$ cat src/rtl/axi_mig_bridge.sv
// AXI4 slave to MIG app_* bridge: one 16-byte MIG command per AXI beat, with a single command in flight.
// Reads and writes are serialized through one FSM; AW/AR arbitration alternates on contention.
module axi_mig_bridge #(
  parameter int IDW = 4,
  parameter int AW  = 28
) (
  input  logic             mclk,
  input  logic             mrst_n,
  input  logic [IDW-1:0]   awid,
  input  logic [AW-1:0]    awaddr,
  input  logic [7:0]       awlen,
  input  logic             awvalid,
  output logic             awready,
  input  logic [127:0]     wdata,
  input  logic [15:0]      wstrb,
  input  logic             wlast,
  input  logic             wvalid,
  output logic             wready,
  output logic [IDW-1:0]   bid,
  output logic [1:0]       bresp,
  output logic             bvalid,
  input  logic             bready,
  input  logic [IDW-1:0]   arid,
  input  logic [AW-1:0]    araddr,
  input  logic [7:0]       arlen,
  input  logic             arvalid,
  output logic             arready,
  output logic [IDW-1:0]   rid,
  output logic [127:0]     rdata,
  output logic [1:0]       rresp,
  output logic             rlast,
  output logic             rvalid,
  input  logic             rready,
  output logic [AW-1:0]    app_addr,
  output logic [2:0]       app_cmd,
  output logic             app_en,
  input  logic             app_rdy,
  output logic [127:0]     app_wdf_data,
  output logic [15:0]      app_wdf_mask,
  output logic             app_wdf_wren,
  output logic             app_wdf_end,
  input  logic             app_wdf_rdy,
  input  logic [127:0]     app_rd_data,
  input  logic             app_rd_data_end,
  input  logic             app_rd_data_valid
);

  typedef enum logic [2:0] {IDLE, WCMD, WDAT, WRSP, RCMD, RWAIT, RDAT} state_t;

  state_t         state;
  logic [IDW-1:0] id_q;
  logic [AW-1:0]  addr_q;
  logic [7:0]     len_q;
  logic [7:0]     beat_cnt;
  logic           err;
  logic           last_grant_w;
  logic           last_beat;
  logic           grant_w;
  logic           grant_r;
  logic           unused_ok;

  assign unused_ok = ^{app_rd_data_end, awaddr[3:0], araddr[3:0]};

  assign last_beat = (beat_cnt == len_q);

  // Arbitration only matters when both address channels are valid together.
  assign grant_w = (state == IDLE) && awvalid && (!arvalid || !last_grant_w);
  assign grant_r = (state == IDLE) && arvalid && (!awvalid || last_grant_w);

  assign awready      = grant_w;
  assign arready      = grant_r;
  assign wready       = (state == WDAT) && app_wdf_rdy;
  assign app_wdf_wren = wready && wvalid;
  assign app_wdf_end  = app_wdf_wren;
  assign app_wdf_data = wdata;
  assign app_wdf_mask = ~wstrb;
  assign app_en       = (state == WCMD) || (state == RCMD);
  assign app_cmd      = (state == RCMD) ? 3'b001 : 3'b000;
  assign app_addr     = addr_q;
  assign bvalid       = (state == WRSP);
  assign bresp        = (bvalid && err) ? 2'b10 : 2'b00;
  assign bid          = id_q;
  assign rid          = id_q;
  assign rvalid       = (state == RDAT);
  assign rlast        = rvalid && last_beat;
  assign rresp        = 2'b00;

  always_ff @(posedge mclk or negedge mrst_n) begin
    if (!mrst_n) begin
      state        <= IDLE;
      id_q         <= '0;
      addr_q       <= '0;
      len_q        <= '0;
      beat_cnt     <= '0;
      err          <= 1'b0;
      last_grant_w <= 1'b0;
      rdata        <= '0;
    end else begin
      case (state)
        IDLE: begin
          if (grant_w) begin
            id_q     <= awid;
            addr_q   <= {awaddr[AW-1:4], 4'b0000};
            len_q    <= awlen;
            beat_cnt <= '0;
            err      <= 1'b0;
            if (arvalid) last_grant_w <= 1'b1;
            state    <= WCMD;
          end else if (grant_r) begin
            id_q     <= arid;
            addr_q   <= {araddr[AW-1:4], 4'b0000};
            len_q    <= arlen;
            beat_cnt <= '0;
            err      <= 1'b0;
            if (awvalid) last_grant_w <= 1'b0;
            state    <= RCMD;
          end
        end
        WCMD: if (app_rdy) state <= WDAT;
        WDAT: begin
          if (wvalid && app_wdf_rdy) begin
            if (wlast != last_beat) err <= 1'b1;
            if (last_beat) begin
              state <= WRSP;
            end else begin
              addr_q   <= addr_q + AW'(16);
              beat_cnt <= beat_cnt + 8'd1;
              state    <= WCMD;
            end
          end
        end
        WRSP: if (bready) state <= IDLE;
        RCMD: if (app_rdy) state <= RWAIT;
        RWAIT: begin
          if (app_rd_data_valid) begin
            rdata <= app_rd_data;
            state <= RDAT;
          end
        end
        RDAT: begin
          if (rready) begin
            if (last_beat) begin
              state <= IDLE;
            end else begin
              addr_q   <= addr_q + AW'(16);
              beat_cnt <= beat_cnt + 8'd1;
              state    <= RCMD;
            end
          end
        end
        default: state <= IDLE;
      endcase
    end
  end

endmodule

$ cat config.mk
export PLATFORM = asap7
export DESIGN_NAME = axi_mig_bridge
export DESIGN_NICKNAME = d
export VERILOG_FILES = /design/src/rtl/axi_mig_bridge.sv
export SDC_FILE = /design/constraint.sdc
export NUM_CORES = 1
export LEC_CHECK = 0
export ABC_AREA = 0
export BUFFER_PORTS_ARGS = -buffer_cell BUFx2_ASAP7_75t_R
export CORE_MARGIN = 1
export CORE_UTILIZATION = 29
export CORNER = TC
export CTS_CLUSTER_SIZE = 40
export DETAILED_ROUTE_END_ITERATION = 8
export GPL_ROUTABILITY_DRIVEN = 0
export SLEW_MARGIN = 5
export SYNTH_ARGS = -nofsm -noshare
export SYNTH_HDL_FRONTEND = slang
export SYNTH_SLANG_ARGS = --single-unit
$ cat constraint.sdc
# times in ps, capacitances in fF
create_clock -name mclk -period 510 [get_ports mclk]
set_input_delay 51 -clock mclk [delete_from_list [all_inputs] [get_ports mclk]]
set_output_delay 51 -clock mclk [all_outputs]
set_load 3 [all_outputs]
==> metrics.log <==
[metrics] RSZ-0062 raised after global routing: no
[metrics] number of endpoints with negative hold slack in the final report: 0
[metrics] IO Port Bufs: 413
[metrics] Total Die Area: 581.5 sq um
[metrics] pin count of the biggest net entering global routing: 72
[metrics] M3 wire len: 1562 um
[metrics] number of post-CTS setup repair buffers: 0
[metrics] clock latency at the later pin of the worst-skew pair: 82 ps
[metrics] height of the die: 24.11 um
[metrics] total number of vias: 11.61k
[metrics] Floorplan Core Area: 483.0 sq um
[metrics] number of pins exceeding their max-slew limit in the final report: 0
[metrics] number of nets at the end of the flow: 2,097
[metrics] post-route non-filler standard cell count: 1,908
[metrics] post-route design area: 193.3 sq um
[metrics] final hold slack: 4.857 ps
[metrics] number of violations reported at the end of detailed-routing iteration 0: 223
[metrics] Crit. Startpoint: state[1]
[metrics] number of core rows: 81
[metrics] number of global-route vias before repair: 11.01k
[metrics] crit share post-route: 0.8887
[metrics] instance area after placement: 172.0 sq um
[metrics] M2 Routed Length: 1360 um
[metrics] count of boundary I/O pins: 688
[metrics] Worst Setup Start Kind: flip-flop
[metrics] main combinational cell family by area after synthesis: compound AO/OA/AOI/OAI gates
[metrics] average detailed-routed wire length per instance: 2.047 um
[metrics] global-route usage over all layers: 0.08030
[metrics] outcome: finished clean
[metrics] worst-margin pin slew: 162.9 ps
[metrics] synthesized flop and latch total: 177
[metrics] netlist area before placement: 141.8 sq um
[metrics] destination of the worst register-to-register timing path: app_addr[14]
[metrics] FFs w/ async S/R, synth: 1.000
[metrics] required time of the critical path: 459 ps
[metrics] Max Freq: 2206 MHz
[metrics] total inserted antenna cells: 0
[metrics] nature of the critical path endpoint: output pin
[metrics] TritonCTS clock tree: done
[metrics] Cells after DPL: 1,695
[metrics] final worst path period need: 453.2 ps
[metrics] number of library cell types mapped by synthesis: 31
[metrics] Area Overhead vs Synth: 36.29%
[metrics] post-synthesis compound-gate area fraction: 0.1928
[metrics] share of post-route cells with drive strength above 1: 0.4267
[metrics] H-tree levels: 4
[metrics] global-route wire length before repair: 5921 um
[metrics] total DRC errors in the routed layout: 0
[metrics] clock slew at reported path FFs: 17 ps
[metrics] total gr overflow: 0
[metrics] launching point of the worst reg2reg path: state[1]
[metrics] wire length reported by the detailed router: 3906 um
[metrics] HP Class: input pin to asynchronous set/reset pin
[metrics] TritonCTS buffer count: 17
[metrics] final setup violating endpoints: 0
[metrics] number of warnings issued by yosys: 1
[metrics] DIE WIDTH: 24.11 um
[metrics] main flop type after synthesis: DFFASRHQNx1_ASAP7_75t_R
[metrics] post-synthesis share of cell area spent on and, or, nand and nor gates: 0.1539
[metrics] average cell area after synthesis: 0.1270 sq um
[metrics] Antenna Violating Nets Remaining: 0
[metrics] Setup Total Neg Slack: 0 ps
[metrics] sink count of the clock tree: 177
[metrics] maximum root-to-sink buffer count: 2
[metrics] last element of the critical path: rlast
[metrics] critical-path maximum fanout: 36
[metrics] minimum setup slack among reg-to-reg paths: 111 ps
[metrics] power per standard cell area: 13,590 mW/mm^2
[metrics] number of max-cap violations: 0
[metrics] post-detailed-route via-to-cell ratio: 6.085
[metrics] Rel. slew slack: 0.4908
[metrics] initial core utilization: 0.2936
[metrics] fraction of synthesized cell area in xor and xnor cells: 0.01357
[metrics] post-synthesis adder-cell area fraction: 0
[metrics] Arrival @ worst endpoint: 402 ps
[metrics] depth of the most critical reg-to-reg path: 6
[metrics] clock root buffer: BUFx8_ASAP7_75t_R
[metrics] Leak Pwr: 0.1304 uW
[metrics] Setup Skew: 7.034 ps
[metrics] maximum vdd ir drop: 7.529 mV
[metrics] first-pass detailed-route iteration total: 4
[metrics] part of the Yosys area used for sequential elements: 0.4731
[metrics] gate count after technology mapping: 1,117
[metrics] M4 layer wire length in the routed design: 579 um
[metrics] Post-DP HPWL: 2960 um
[metrics] Worst Setup Path Type: flip-flop to output pin
==> cell families (layout without fill, tap and decap cells) <==
| family | after synthesis | count (layout) |
|---|---|---|
| flops | 177 | 177 |
| simple gates | 244 | 244 |
| compound gates | 277 | 277 |
| xor+xnor | 12 | 12 |
| other cells | 2 | 186 |
| buf+inv | 405 | 850 |
==> stage by stage <==
| step | setup WS, ps | total power, uW | util |
|---|---|---|---|
| finish | 56.78 | 2628 | 0.4002 |
| global placement | 117.3 | 2159 | 0.3560 |
| floorplan | 165.0 | 1855 | - |
| CTS | 49.82 | 2644 | 0.3965 |
| global route | 34.09 | 2734 | 0.4002 |
| detailed placement | 114.0 | 2169 | 0.3560 |
==> flip-flops by register name (all words and copies together), names as in the netlist <==
name	count
len_q	8
last_grant_w	1
bid	4
rdata	128
beat_cnt	8
state	3
app_addr	24
err	1
==> cell usage after synthesis, drive strengths merged, types with 5 or more instances <==
master | number | area [sq um]
DFFASRHQN | 177 | 67.10
OA21 | 27 | 2.756
AOI22 | 6 | 0.8748
OAI21 | 7 | 0.8165
NOR2 | 134 | 11.72
OR2 | 14 | 1.225
AND2 | 20 | 1.750
NAND2 | 22 | 1.925
AND3 | 14 | 1.225
OR5 | 7 | 0.8165
OR3 | 19 | 1.662
OA211 | 24 | 2.799
OR4 | 9 | 0.9185
AO32 | 5 | 0.5832
AO21 | 182 | 15.92
BUF | 199 | 14.54
XOR2 | 10 | 1.604
AOI21 | 9 | 1.050
AO22 | 13 | 1.720
INV | 206 | 9.010
==> area by class of cell <==
cell class	instances	area, sq um
repair buffers	612	45.10
well taps	162	4.724
multi-input cells	533	51.09
flip-flops and latches	177	67.10
fillers	2323	289.7
clock inverters	13	2.449
tie cells	186	8.136
clock buffers	19	5.686
inverters	206	9.010
==> layer usage <==
metal | track usage | share of wire | vias up
M7 | 0.001243 | 0.0018 | -
M6 | 0.01904 | 0.024 | 10
M5 | 0.03841 | 0.077 | 120
M4 | 0.04949 | 0.15 | 364
M3 | 0.1341 | 0.40 | 822
M2 | 0.1686 | 0.35 | 5877
M1 | - | - | 4418
==> what timing repair did <==
item | in CTS | in global routing
hold buffers | 157 | 24
gates resized for setup | 0 | 0
setup endpoints to repair | 0 | 0
endpoints found under the hold margin | 208 | 24
==> worst max-delay path, stage by stage (launching register included) <==
cell	delay, ps
DFFASRHQNx1_ASAP7_75t_R	103
INVx1_ASAP7_75t_R	64
NAND2x1_ASAP7_75t_R	20
BUFx3_ASAP7_75t_R	45
OR3x1_ASAP7_75t_R	42
INVx1_ASAP7_75t_R	9
BUFx2_ASAP7_75t_R	23
==> power breakdown <==
part           total [uW]  leakage (uW)  internal [uW]  switching (uW)
Combinational        1300        0.0890            626             677
Sequential            879        0.0307            705             174
Clock                 447        0.0107            253             194
Total                2630         0.130           1580            1040
==> cells in the final DEF (no fill, tap or decap), types with 20 or more instances in the layout <==
master	count
BUFx2_ASAP7_75t_R	593
INVx1_ASAP7_75t_R	206
AO21x1_ASAP7_75t_R	182
DFFASRHQNx1_ASAP7_75t_R	177
TIEHIx1_ASAP7_75t_R	177
NOR2x1_ASAP7_75t_R	134
OA21x2_ASAP7_75t_R	27
OA211x2_ASAP7_75t_R	24
NAND2x1_ASAP7_75t_R	22
AND2x2_ASAP7_75t_R	20
==> worst min path at each step <==
stage | from | endpoint | slack [ps] | cells past startpoint
final | mrst_n | app_addr[11] | 5 | 2
after global placement | app_addr[23] | app_addr[23] | 68 | 1
after floorplan | mrst_n | app_addr[10] | 30 | 0
after detailed placement | app_addr[23] | app_addr[23] | 68 | 1
after CTS | app_rd_data[106] | rdata[106] | 0.03 | 3
after global routing | app_rd_data[101] | rdata[101] | -0.9 | 3
Power figures use the tool's default switching activity.
